**src/rtl/ftdi_sync_arb.sv**
```systemverilog
// FTDI synchronous-FIFO bus arbiter: bursts RX words into a small FIFO and
// drains the host TX stream onto the bus, with turnaround cycles around reads.
module ftdi_sync_arb #(
  parameter int DW          = 8,
  parameter int RX_DEPTH    = 4,
  parameter int BURST_MAX   = 64,
  parameter int RX_PRIORITY = 1
) (
  input  logic          clk,
  input  logic          rst,
  input  logic [DW-1:0] data_i,
  output logic [DW-1:0] data_o,
  output logic          data_oe,
  input  logic          rxf_n,
  input  logic          txe_n,
  output logic          rd_n,
  output logic          oe_n,
  output logic          wr_n,
  input  logic [DW-1:0] tx_tdata,
  input  logic          tx_tvalid,
  output logic          tx_tready,
  output logic [DW-1:0] rx_tdata,
  output logic          rx_tvalid,
  input  logic          rx_tready
);
  // state   | meaning
  // IDLE    | bus released, arbitrating
  // RD_TURN | FTDI drives bus (oe_n low), no read yet
  // RD      | read burst, one word per cycle while data and room
  // RD_END  | FTDI releases bus before anyone else may drive
  // WR      | write burst from the TX stream
  localparam int PW = $clog2(RX_DEPTH);
  localparam int CW = $clog2(RX_DEPTH + 1);
  localparam int BW = $clog2(BURST_MAX + 1);

  typedef enum logic [2:0] {IDLE, RD_TURN, RD, RD_END, WR} state_t;

  state_t        state, state_nx;
  logic          last_rx, last_rx_nx;
  logic [BW-1:0] burst_cnt, burst_nx;

  logic [DW-1:0] mem [RX_DEPTH];
  logic [PW-1:0] wr_ptr, rd_ptr;
  logic [CW-1:0] count;
  logic          full, rx_req, tx_req, push, pop, full_after, burst_last;

  assign full       = (count == CW'(RX_DEPTH));
  assign rx_req     = !rxf_n && !full;
  assign tx_req     = !txe_n && tx_tvalid;
  assign rx_tvalid  = (count != '0);
  assign rx_tdata   = mem[rd_ptr];
  assign pop        = rx_tvalid && rx_tready;
  assign push       = (state == RD) && rx_req;
  // Leave RD as soon as this capture fills the FIFO so rd_n never pulses into a full buffer
  assign full_after = push && !pop && (count == CW'(RX_DEPTH - 1));
  assign burst_last = (burst_cnt == BW'(BURST_MAX - 1));
  assign data_o     = tx_tdata;

  always_comb begin
    state_nx   = state;
    last_rx_nx = last_rx;
    burst_nx   = burst_cnt;
    rd_n       = 1'b1;
    oe_n       = 1'b1;
    wr_n       = 1'b1;
    data_oe    = 1'b0;
    tx_tready  = 1'b0;
    case (state)
      IDLE: begin
        if (rx_req && (!tx_req || (RX_PRIORITY != 0) || !last_rx)) begin
          state_nx   = RD_TURN;
          last_rx_nx = 1'b1;
          burst_nx   = '0;
        end else if (tx_req) begin
          state_nx   = WR;
          last_rx_nx = 1'b0;
          burst_nx   = '0;
        end
      end
      RD_TURN: begin
        oe_n     = 1'b0;
        state_nx = RD;
      end
      RD: begin
        oe_n = 1'b0;
        rd_n = !rx_req;
        if (push) burst_nx = burst_cnt + BW'(1);
        if (!push || full_after || burst_last) state_nx = RD_END;
      end
      RD_END: state_nx = IDLE;
      WR: begin
        data_oe   = 1'b1;
        wr_n      = !tx_req;
        tx_tready = tx_req;
        if (tx_req) burst_nx = burst_cnt + BW'(1);
        if (!tx_req || burst_last) state_nx = IDLE;
      end
      default: state_nx = IDLE;
    endcase
  end

  always_ff @(posedge clk or posedge rst) begin
    if (rst) begin
      state     <= IDLE;
      last_rx   <= 1'b0;
      burst_cnt <= '0;
    end else begin
      state     <= state_nx;
      last_rx   <= last_rx_nx;
      burst_cnt <= burst_nx;
    end
  end

  always_ff @(posedge clk or posedge rst) begin
    if (rst) begin
      wr_ptr <= '0;
      rd_ptr <= '0;
      count  <= '0;
    end else begin
      if (push) wr_ptr <= wr_ptr + PW'(1);
      if (pop)  rd_ptr <= rd_ptr + PW'(1);
      case ({push, pop})
        2'b10:   count <= count + CW'(1);
        2'b01:   count <= count - CW'(1);
        default: count <= count;
      endcase
    end
  end

  always_ff @(posedge clk) begin
    if (push) mem[wr_ptr] <= data_i;
  end
endmodule

```
**config.mk**
```make
export PLATFORM = asap7
export DESIGN_NAME = ftdi_sync_arb
export DESIGN_NICKNAME = d
export VERILOG_FILES = /design/src/rtl/ftdi_sync_arb.sv
export SDC_FILE = /design/constraint.sdc
export NUM_CORES = 1
export LEC_CHECK = 0
export ABC_AREA = 1
export BUFFER_PORTS_ARGS = -buffer_cell BUFx2_ASAP7_75t_R
export CORE_ASPECT_RATIO = 0.9
export CORE_MARGIN = 1.2
export CORE_UTILIZATION = 35
export CORNER = BC
export DETAILED_ROUTE_END_ITERATION = 8
export GPL_ROUTABILITY_DRIVEN = 1
export PLACE_DENSITY_LB_ADDON = 0.12
export SLEW_MARGIN = 20
export SYNTH_ARGS = -nofsm -noshare
export SYNTH_HDL_FRONTEND = slang
export SYNTH_SLANG_ARGS = --single-unit
export TNS_END_PERCENT = 50
```
**constraint.sdc**
```tcl
# times in ps, capacitances in fF
create_clock -name clk -period 210 [get_ports clk]
set_clock_uncertainty 5 [all_clocks]
set_input_delay 21 -clock clk [delete_from_list [all_inputs] [get_ports clk]]
set_output_delay 21 -clock clk [all_outputs]
set_load 5 [all_outputs]
```
# Word level (Yosys, flattened, before mapping)
# Memory sizes are Yosys's and may differ from the RTL's.
# Cells that the tools add are included.
# W data, S select, Z words.
# word_totals
reg_bits,17
ramBits,32
input_bits,22
output_inout_bits,22
elab_cells,65
n_memories,1
# classes
n_addsub,5
eq_ne,13
mux,18
reduce_logical,23
# memory_table
name,depth,word_bits,read_ports,rd_ports_with_merged_regs,write_ports,line,text
mem,4,8,1,0,1,42,logic [DW-1:0] mem [RX_DEPTH];
# op_table
op,n
$mux W7,4
$pmux W7 S3,1
$mux W3,4
$pmux W3 S4,1
$add A7 B1 Y7 const B,1
$eq A7 B6 Y1 const B,1
$logic_not A1 Y1,7
$mux W1,7
$eq A3 B2 Y1 const B,2
$eq A3 B3 Y1 const B,2
$logic_and A1 B1 Y1,6
$ne A2 B2 Y1 const B,3
$pmux W3 S2,1
$reduce_bool A3 Y1,2
$add A2 B1 Y2 const B,2
$reduce_and A4 Y1,1
$add A3 B1 Y3 const B,1
$eq A3 B1 Y1 const B,1
$logic_not A3 Y1,1
$logic_or A1 B1 Y1,3
$ne A3 B3 Y1 const B,1
$reduce_and A3 Y1,1
$sub A3 B1 Y3 const B,1
$eq A2 B1 Y1 const B,1
4 further kinds,4

# Longest topological paths before layout
# Gate-level depths: netlist of run 1.
# depth
word_depth,10
depth_mapped,8

# Worst setup path before layout of run 1
# Ideal clock, no wire load.
# synth_path
kind,flip-flop to flip-flop
start,register count[0]
end,memory mem[0][7]
setup_time_ps,14.5
arrival_ps,195.7
setup_slack_ps,-5.2
path_stages_with_launch,9
synth_period_minus_slack_ps,215.2
cell_sequence,DFFASRHQNx1 -> NAND2x2 -> OAI21x1 -> NOR2x2 -> AND3x1 -> BUFx3 -> BUFx4f -> NAND2x1 -> OAI21x1
# synth_between
elab_chain_len,6
# synth_lines
element,line,text
start: declaration,44,logic [CW-1:0] count;
start signal: assignment,123,2'b10: count <= count + CW'(1);
start signal: assignment,124,2'b01: count <= count - CW'(1);
start signal: assignment,125,default: count <= count;
$eq A3 B3 Y1,47,assign full = (count == CW'(RX_DEPTH));
$logic_not A1 Y1,48,assign rx_req = !rxf_n && !full;
$logic_and A1 B1 Y1,48,
$logic_and A1 B1 Y1,53,assign push = (state == RD) && rx_req;
$mux W1,131,if (push) mem[wr_ptr] <= data_i;
$mux W1 (implied by the code),131,
end: declaration,42,
# No other way between the ends.

# Worst setup path in the final report of run 1
# layout_path
start,register rd_ptr[1]
end,output port rx_tdata[3]
# layout_between
elab_chain_len,1
# layout_lines
element,line,text
start: declaration,43,"logic [PW-1:0] wr_ptr, rd_ptr;"
start signal: assignment,121,if (pop) rd_ptr <= rd_ptr + PW'(1);
$mem_v2 Z4 W8,--,
end: declaration,22,"output logic [DW-1:0] rx_tdata,"
# No other way between the ends.

==> flow_summary_export.csv, run 1 <==
group,metric,value,unit
status,outcome,"finished, final reports clean",
sta,worstMarginPinSlew,113,ps
critical_path,crit_path_end_kind,"output port",
floorplan,start_util,36.4,%
clocking,cts.clk_slew.worst_paths,22,ps
route,drtPass1Iterations,2,
floorplan,fp.dieH,12.4,um
global_routing,grt_pass1_wl,1.11,mm
placement,preCtsSetupSlack,3.13,ps
cells_and_area,seq_area,15.8,um2
power_and_ir_drop,power_leakage,25.8,nW
clocking,root_buffer,"BUFx4",
cells_and_area,multi_input_comb_area,20.2,um2
sta,rsz0062_at_grt,"yes",
synthesis,synth-seq-area-share,40.3,%
sta,fmax,4830,MHz
cells_and_area,drive_gt1_share,27.0,%
route,wl_per_cell,1.62,um
sta,hold_ws,2.34,ps
global_routing,grt_pass1_vias,2331,
route,vias,2529,
clocking,h-tree-depth,2,
synthesis,avgSynthCellArea,0.135,um2
route,drt_iter0_drc,25,
floorplan,core,108,um2
floorplan,die_area,168,um2
sta,fin_ws,2.79,ps
power_and_ir_drop,vdd_drop_max,13800,uV
cells_and_area,n_antenna_cell,0,
sta,tns,0,ps
sta,period_share,98.7,%
job,cap_viol_max_count,0,
route,drc_errors,0,
power_and_ir_drop,powerDensity,47700,nW/um2
clocking,clock_path_buffers,2,
synthesis,synthCells,290,
critical_path,crit_fanout,11,
cells_and_area,area_delta_synth_final,18.3,%
sta,report.final.slew_viol_count,0,
sta,finalSetupViolations,0,
synthesis,synth.cell_area,39.1,um2
synthesis,synthDistinctLibCells,26,
placement,buffer_ports.inserted,27,
clocking,clock-sinks,49,
synthesis,synth_seq_cells,49,
route,via_per_inst,5.92,
critical_path,critPathRequiredTime,184,ps
route,ant_nets,0,
sta,min_period,207,ps
clocking,cts_tree,"done",
global_routing,grt_max_degree,18,
cells_and_area,utilization,43.0,%
floorplan,rows,36,
clocking,insertion_delay,44,ps
floorplan,die_w,13.5,um
clocking,cts_inserted_buffers,5,
placement,hpwlAfterDp,511,um
sta,max-slew-margin-rel,64.8,%
floorplan,io_pins,44,
critical_path,worstPathArrival,181,ps
placement,place_congestion,0.517,
critical_path,path_class,"register to output port",
critical_path,start_kind,"register",
global_routing,gr-total-overflow,0,
sta,hold_violations,0,
synthesis,yosysWarnings,1,
global_routing,grt_usage,5.17,%
min_path,min_path_type,"input port to register",
cells_and_area,nets,376,
cells_and_area,fillerInstances,557,
route,routed_wl,691,um
-- placed cells by master, fill, tap and decap left out, types with 3 or more instances in the layout --
master,synthesis,final
OAI21x1,54,54
NAND2x1,52,52
AO21x1,34,34
DFFHQNx1,32,32
BUFx3,2,32
INVx1,29,27
BUFx2,13,26
DFFASRHQNx1,17,17
TIEHIx1,1,17
NOR2x1,10,10
XOR2x2,9,9
NAND3x1,6,6
BUFx4,0,5
NAND2x2,4,4
AOI21x1,4,4
AND3x1,5,4
NOR2x2,3,3
-- power by group --
part	switching, mW	internal, mW	leakage (nW)
logic	0.660	0.538	18.1
clock network	0.122	0.135	0.973
registers	0.132	0.622	6.75
-- sequential cells by signal, summed over array words and instances (netlist names) --
signal     cells
rd_ptr         2
state          3
wr_ptr         2
mem           32
count          3
burst_cnt      7
-- synthesized netlist by cell type, drive strengths merged --
cell       instances  share of area (%)
AND2               3               0.67
AND3               5                1.1
AO21              34                7.6
AOI21              4                1.2
BUF               19                4.8
DFFASRHQN         17                 16
DFFHQN            32                 24
INV               30                3.4
NAND2             56                 13
NAND3              6                2.5
NOR2              13                3.4
NOR3               1               0.41
OA21               1               0.26
OAI21             54                 16
OR2                2               0.45
OR4                2               0.56
TIEHI              1               0.11
XNOR2              1               0.41
XOR2               9                3.7
-- through the flow --
stage          instance area, um2  power, mW  instances
6_report                     46.3       2.21        427
5_1_grt                      46.3       2.29        427
4_1_cts                      45.4       2.16        420
3_5_place_dp                 43.3       1.89        400
3_3_place_gp                 43.3       1.89        400
2_1_floorplan                39.9       1.68        306
-- area by class of cell --
type	instances	share of cell area (%)
Tap cell	72	4.54
Clock inverter	1	0.157
Clock buffer	7	2.30
Tie cell	17	1.61
Sequential cell	49	34.1
Inverter	30	2.96
Timing Repair Buffer	60	10.8
Multi-Input combinational cell	191	43.6
-- critical path, stage by stage, from the launching register on --
cell and delay [ps]:
DFFASRHQNx1 50, INVx2 9, BUFx6f 16, AO21x1 16
AO21x1 17, NAND2x1 9, BUFx3 17
-- timing repair --
action / 4_1_cts / 5_1_grt
pin swaps: 2 / 4
resized for setup: 5 / 14
hold endpoints to repair: 49 / 1
hold buffers: 9 / 1
gates cloned: 0 / 0
setup buffers: 3 / 6
setup endpoints to repair: 8 / 21
-- layer usage --
metal  wire, um  global-route usage [%]  up-vias  share of wire [%]
M7            0                       0        -                  0
M5           30                    1.78        0                4.3
M1            -                       -     1039                  -
M2          316                    12.8     1365                 46
M3          300                    9.16       82                 43
M6            0                       0        0                  0
M4           43                    1.71       43                6.2
-- path summary, 6_finish.rpt --
path	end	from	slack, ps	cells past startpoint
worst max-delay path	rx_tdata[3]	rd_ptr[1]	3	6
worst min-delay path	mem[3][4]	data_i[4]	2	4
worst max register to register	mem[2][6]	count[0]	8	8
worst min register to register	mem[3][7]	mem[3][7]	30	1
max in group asynchronous	wr_ptr[1]	rst	172	3
min in group asynchronous	state[0]	rst	8	3
-- logic make-up after synthesis --
logic type | Yosys count | synth area share [%]
simple gates | 88 | 22.1
other cells | 1 | 0.112
xor+xnor | 10 | 4.10
compound gates | 93 | 25.1
flops | 49 | 40.3
buf+inv | 49 | 8.23
Note: power is estimated with default switching activity, not from simulation.
==> run 2, diff against run 1 <==
--- a/config.mk
+++ b/config.mk
@@ -5,7 +5,6 @@
 export SDC_FILE = /design/constraint.sdc
 export NUM_CORES = 1
 export LEC_CHECK = 0
-export ABC_AREA = 1
 export BUFFER_PORTS_ARGS = -buffer_cell BUFx2_ASAP7_75t_R
 export CORE_ASPECT_RATIO = 0.9
 export CORE_MARGIN = 1.2
==> run 2 against run 1 <==
The run now ends with negative setup slack unresolved. First-iteration DRC count rose to 2.5 times the previous value. Wire length up 1.7%. Hold slack worse by 0.83 ps. Synthesized area shrank 4.6%. Combinational power hardly changed. Non-clock buffer count grew 4. Critical path depth fell by 1. Fmax fell by 4.0%. Die area down 3.7%. Total power down 3.3%. Synthesized cell count grew 0.34%. Critical path type unchanged.
==> flow_summary_export.csv, run 2 <==
group,metric,value,unit
synthesis,synth-xor-area-share,3.04,%
critical_path,start_kind,"register",
sta,fin_ws,-5.82,ps
critical_path,slowest_stage,"DFFASRHQNx1",
sta,min_period,216,ps
floorplan,fp.dieH,12.2,um
synthesis,synth.cell_area,37.4,um2
global_routing,use_m3,9.80,%
sta,hold_violations,0,
clocking,clock-sinks,49,
cells_and_area,final_cell_mix,"AO21x1 (52), NOR2x1 (42), BUFx2 (36)",
global_routing,grt_pass1_vias,2440,
synthesis,synth_area_leaders,"DFFHQNx1 (25%), DFFASRHQNx1 (17%), AO21x1 (12%)",
critical_path,critPathBufInv,3,
route,drc_errors,0,
clocking,cts_tree,"done",
sta,period_share,103,%
floorplan,die_w,13.3,um
global_routing,grt_max_degree,19,
job,cap_viol_max_count,0,
global_routing,gr-total-overflow,0,
sta,rsz0062_at_grt,"yes",
global_routing,grtUsagem2,13.5,%
critical_path,critPathRequiredTime,184,ps
route,wl_per_cell,1.67,um
cells_and_area,utilization,43.3,%
clocking,insertion_delay,43,ps
power_and_ir_drop,powerDensity,48300,nW/um2
placement,place_congestion,0.523,
critical_path,slowest_delay,45,ps
min_path,hold_path_depth,3,
clocking,root_buffer,"BUFx4",
cells_and_area,stdcell_area,44.2,um2
placement,placed_area,41.1,um2
status,outcome,"finished with violations",
global_routing,grt_usage,5.38,%
clocking,h-tree-depth,2,
route,wl_m4,34,um
synthesis,synthSimpleGateAreaFrac,21.8,%
cells_and_area,final_common_cell,"AO21x1",
synthesis,synthAdderAreaFrac,0,%
synthesis,synth_comb_area_leader,"compound AO/OA/AOI/OAI gates",
synthesis,synth_compound_area_share,21.9,%
cells_and_area,n_antenna_cell,0,
synthesis,ys.flop_type,"DFFHQNx1",
cells_and_area,area_delta_synth_final,18.4,%
synthesis,yosysTopAreaCell,"DFFHQNx1",
floorplan,io_pins,44,
power_and_ir_drop,power_leakage,24.1,nW
critical_path,cpMostUsedCell,"BUFx3",
floorplan,core,102,um2
critical_path,reg2reg_slack,18,ps
placement,hpwlAfterDp,453,um
cells_and_area,largest_register_ffs,32,
route,via_per_inst,6.14,
route,ant_nets,0,
min_path,hold_path_end,"mem[1][0]",
power_and_ir_drop,power,2.13,mW
synthesis,ys_async_sr_fraction,34.7,%
synthesis,synthDistinctLibCells,35,
cells_and_area,reg_top3,"mem x32, burst_cnt x7",
min_path,min_path_type,"input port to register",
sta,finalSetupViolations,8,
critical_path,r2r_cells,7,
critical_path,crit_family,"buffers and inverters",
route,routed_wl,703,um
sta,fmax,4630,MHz
synthesis,synth.top_cells.by_count,"AO21x1 (52), NOR2x1 (42), INVx1 (35), DFFHQNx1 (32), BUFx2 (18)",
synthesis,yosysWarnings,1,
sta,worstMarginPinSlew,113,ps
synthesis,yosysMostFrequentCell,"AO21x1",
synthesis,avgSynthCellArea,0.128,um2
clocking,cts.clk_slew.worst_paths,21,ps
critical_path,r2r_end,"mem[1][6]",
route,drtPass1Iterations,3,
global_routing,busiest_layer,"M2",
placement,buffer_ports.inserted,27,
synthesis,synth_seq_cells,49,
synthesis,synth-seq-area-share,42.2,%
clocking,cts_inserted_buffers,5,
floorplan,rows,35,
floorplan,die_area,162,um2
critical_path,crit_fanout,8,
cells_and_area,nets,373,
min_path,holdCritStartpoint,"data_i[0]",
route,routed-wl-m3,314,um
route,vias,2592,
power_and_ir_drop,vdd_drop_max,17500,uV
sta,report.final.slew_viol_count,0,
cells_and_area,top_register,"mem",
route,m2_length,330,um
status,violations,"negative setup slack",
sta,hold_ws,1.51,ps
floorplan,start_util,36.6,%
global_routing,gr-usage-m4,1.40,%
critical_path,crit_path_end_kind,"output port",
synthesis,synthCells,291,
clocking,clock_path_buffers,2,
sta,max-slew-margin-rel,64.6,%
route,drt_iter0_drc,63,
sta,tns,-35.3,ps
critical_path,path_cells,"BUFx3 > BUFx4f > OA211x2 > AO21x1 > BUFx3",
critical_path,reg2reg_from,"count[2]",
synthesis,synth_top_area_share,25.0,%
critical_path,worstPathArrival,190,ps
cells_and_area,drive_gt1_share,30.7,%
critical_path,path_class,"register to output port",
global_routing,grt_pass1_wl,1.15,mm
==> run 2: changes by cell type after synthesis, sizes merged, moves of 4 or more <==
| cell | delta |
|---|---|
| XNOR2 | +5 |
| OR3 | +4 |
| OA211 | +8 |
| NOR2 | +29 |
| OAI21 | -54 |
| INV | +6 |
| NAND3 | -5 |
| XOR2 | -8 |
| BUF | +8 |
| AO21 | +24 |
| AND4 | +8 |
| NAND2 | -40 |
==> run 2: kinds of logic (layout without fill, tap and decap cells) <==
| kind of cell | count (synthesis) | in the layout |
|---|---|---|
| AND/OR/NAND/NOR | 89 | 89 |
| XOR/XNOR | 7 | 7 |
| buffers and inverters | 63 | 108 |
| flip-flops | 49 | 49 |
| other | 1 | 17 |
| AO/OA/AOI/OAI | 82 | 82 |
==> run 2: what timing repair did <==
action                     in CTS  in global routing
setup buffers                   2                  0
hold endpoints to repair       49                  2
hold buffers                   15                  1
cloned                          3                  0
pin swaps                       0                  1
setup endpoints to repair       9                 10
resized for setup              16                  5
==> run 2: worst max path at each step <==
| stage | startpoint | endpoint | slack, ps | cells after the start |
|---|---|---|---|---|
| after floorplan | count[2] | count[0] | 4 | 5 |
| after global placement | count[2] | mem[0][0] | 22 | 7 |
| after detailed placement | count[2] | mem[0][7] | 19 | 7 |
| after CTS | rd_ptr[1] | rx_tdata[3] | -6 | 5 |
| after global routing | rd_ptr[1] | rx_tdata[3] | -12 | 5 |
| final | rd_ptr[1] | rx_tdata[0] | -6 | 5 |
==> run 2: layout make-up <==
cell class                      instances  area (um2)
Tap cell                               70        2.04
Fill cell                             560        57.8
Clock inverter                          1      0.0729
Tie cell                               17       0.744
Inverter                               36        1.66
Clock buffer                            7       0.831
Timing Repair Buffer                   64        5.45
Sequential cell                        49        15.8
Multi-Input combinational cell        178        17.6
==> run 2: report_power, final <==
group          internal (mW)  switching [mW]
Combinational          0.598           0.589
Sequential             0.614           0.117
Clock                  0.101           0.116
==> run 2: stage by stage <==
| stage | worst slack [ps] | cells |
|---|---|---|
| 2_1_floorplan | 4.10 | 307 |
| 3_3_place_gp | 21.5 | 393 |
| 3_5_place_dp | 19.0 | 393 |
| 4_1_cts | -6.30 | 421 |
| 5_1_grt | -11.7 | 422 |
| 6_report | -5.82 | 422 |
==> run 2: worst reg2reg max path, stage delays in order (launching register included) <==
cell         delay [ps]
DFFASRHQNx1          58
INVx2                12
AOI211x1             16
BUFx6f               22
AND3x1               19
BUFx3                23
NOR2x1               17
AO21x2               14
==> run 2: metal layers <==
layer  vias up  part of all wire (%)
M6           0                     0
M5           0                   3.4
M2        1417                    47
M1        1055                     -
M4          33                   4.8
M3          87                    45
M7           -                     0
==> run 3, diff against run 2 <==
--- a/config.mk
+++ b/config.mk
@@ -5,12 +5,12 @@
 export SDC_FILE = /design/constraint.sdc
 export NUM_CORES = 1
 export LEC_CHECK = 0
-export BUFFER_PORTS_ARGS = -buffer_cell BUFx2_ASAP7_75t_R
 export CORE_ASPECT_RATIO = 0.9
 export CORE_MARGIN = 1.2
 export CORE_UTILIZATION = 35
 export CORNER = BC
 export DETAILED_ROUTE_END_ITERATION = 8
+export DONT_BUFFER_PORTS = 1
 export GPL_ROUTABILITY_DRIVEN = 1
 export PLACE_DENSITY_LB_ADDON = 0.12
 export SLEW_MARGIN = 20
==> run 3 against run 2 <==
The run now ends clean. Register-to-register slack got worse by 5 ps. Non-clock buffer count did not move. Clock power down 12%. Hold slack worse by 1.0 ps. Sequential power barely moved. Final cell count stayed put. Combinational power is essentially flat. Critical endpoint is now rx_tdata[7].
==> flow_summary_export.csv, run 3 (synthesis gave the netlist of run 2 again) <==
group,metric,value,unit
sta,rsz0062_at_grt,"yes",
min_path,min_path_type,"input port to register",
sta,hold_violations,0,
critical_path,critPathRequiredTime,184,ps
clocking,cts_tree,"done",
placement,hpwlAfterDp,465,um
clocking,root_buffer,"BUFx4",
power_and_ir_drop,powerDensity,47400,nW/um2
route,wl_per_cell,1.68,um
critical_path,worstPathArrival,180,ps
route,routed_wl,707,um
cells_and_area,reg_top3,"mem x32, burst_cnt x7",
sta,max-slew-margin-rel,82.2,%
clocking,insertion_delay,44,ps
cells_and_area,drive_gt1_share,33.2,%
cells_and_area,largest_register_ffs,32,
clocking,cts.clk_slew.worst_paths,20,ps
global_routing,grt_pass1_wl,1.11,mm
floorplan,fp.dieH,12.2,um
critical_path,start_kind,"register",
cells_and_area,nets,373,
sta,fmax,4840,MHz
critical_path,path_cells,"BUFx3 > BUFx4f > OA211x2 > AO21x2",
global_routing,grt_usage,5.19,%
min_path,hold_path_depth,4,
global_routing,grt_pass1_vias,2348,
clocking,cts_inserted_buffers,5,
route,vias,2608,
critical_path,slowest_stage,"DFFASRHQNx1",
global_routing,grt_max_degree,34,
floorplan,io_pins,44,
route,drc_errors,0,
global_routing,gr-total-overflow,0,
floorplan,core,102,um2
cells_and_area,top_register,"mem",
cells_and_area,n_antenna_cell,0,
placement,buffer_ports.inserted,0,
critical_path,path_class,"register to output port",
power_and_ir_drop,power_leakage,24.2,nW
sta,worstMarginPinSlew,57.0,ps
clocking,clock-sinks,49,
critical_path,crit_path_end_kind,"output port",
power_and_ir_drop,power_frac_comb,56.1,%
sta,period_share,98.3,%
route,drt_iter0_drc,38,
floorplan,die_area,162,um2
clocking,h-tree-depth,2,
power_and_ir_drop,switching_share,39.3,%
power_and_ir_drop,p_int,1.27,mW
power_and_ir_drop,seqPwrFrac,34.8,%
placement,placedCellCount,370,
clocking,clock_path_buffers,2,
route,drtPass1Iterations,2,
route,ant_nets,0,
cells_and_area,utilization,43.3,%
cells_and_area,area_delta_synth_final,18.3,%
floorplan,start_util,36.6,%
critical_path,crit_fanout,8,
cells_and_area,final_common_cell,"AO21x1",
critical_path,slowest_delay,45,ps
sta,finalSetupViolations,0,
floorplan,die_w,13.3,um
sta,min_period,206,ps
critical_path,r2r_cells,8,
job,cap_viol_max_count,0,
cells_and_area,final_cells,422,
sta,report.final.slew_viol_count,0,
floorplan,rows,35,
power_and_ir_drop,switchingPower,0.824,mW
cells_and_area,final_cell_mix,"AO21x1 (44), NOR2x1 (42), BUFx2 (34)",
power_and_ir_drop,clockPowerShare,9.1,%
placement,place_congestion,0.537,
cells_and_area,fillerInstances,569,
power_and_ir_drop,vdd_drop_max,13700,uV
route,via_per_inst,6.18,
status,outcome,"finished, final reports clean",
power_and_ir_drop,power,2.10,mW
run 3: changes by cell type in the layout (fill, tap and decap cells not counted):
cell	change
BUFx3	+2
INVx3	+1
INVx6	+1
BUFx4f	+1
BUFx12	-1
BUFx2	-2
AO21x2	+8
BUFx6f	-1
INVx2	+1
AO21x1	-8
INVx1	-1
INVx5	-1
run 3: worst paths after layout:
check	start	endpoint	slack [ps]
setup reg to reg	count[0]	mem[0][5]	13
hold / removal	rx_tready	count[2]	0.5
hold reg to reg	burst_cnt[6]	burst_cnt[6]	35
setup / recovery	rd_ptr[1]	rx_tdata[7]	4
min in group asynchronous	rst	burst_cnt[3]	3
max in group asynchronous	rst	rd_ptr[1]	180
run 3: stage by stage:
stage	setup slack, ps	setup TNS (ps)	area (um2)	hold WS [ps]
after floorplan	4.10	0	38.1	19.6
after global placement	20.8	0	39.5	19.9
after detailed placement	18.9	0	39.5	20.1
after CTS	0.352	0	42.8	0.0870
after global routing	-3.11	-12.4	44.2	0.137
final	3.55	0	44.2	0.484
run 3: area by class of cell:
| class | instances | area (um2) | area share [%] |
|---|---|---|---|
| Clock buffer | 6 | 0.583 | 1.32 |
| Timing Repair Buffer | 64 | 5.47 | 12.4 |
| Tap cell | 70 | 2.04 | 4.62 |
| Inverter | 36 | 1.65 | 3.73 |
| Tie cell | 17 | 0.744 | 1.68 |
| Multi-Input combinational cell | 178 | 17.8 | 40.2 |
| Clock inverter | 2 | 0.190 | 0.429 |
| Sequential cell | 49 | 15.8 | 35.7 |
run 3: repair_timing:
action	4_1_cts	5_1_grt
gates cloned	0	3
endpoints found under the hold margin	54	2
gates resized for setup	5	15
hold buffers	31	2
endpoints found under the setup margin	6	7
setup buffers	0	8
run 3: layer usage:
layer / GRT usage (%) / wire length [um] / vias up
M6: 0 / 0 / 0
M7: 0 / 0 / -
M4: 1.79 / 49 / 35
M5: 1.48 / 26 / 0
M3: 9.58 / 319 / 111
M2: 12.6 / 312 / 1407
M1: - / - / 1055
run 3: critical path, delay by kind of cell (launching register included):
family | cells | cell delay, ps
buffers and inverters | 2 | 39
DFF | 1 | 45
AOI/OAI and AO/OA | 2 | 50
run 3: power by group through the flow:
stage / Sequential [mW] / Combinational, mW / Clock (mW)
final: 0.730 / 1.18 / 0.190
after global routing: 0.740 / 1.24 / 0.204
after CTS: 0.731 / 1.10 / 0.196
after detailed placement: 0.743 / 1.04 / 0
after global placement: 0.745 / 1.03 / 0
after floorplan: 0.728 / 0.967 / 0
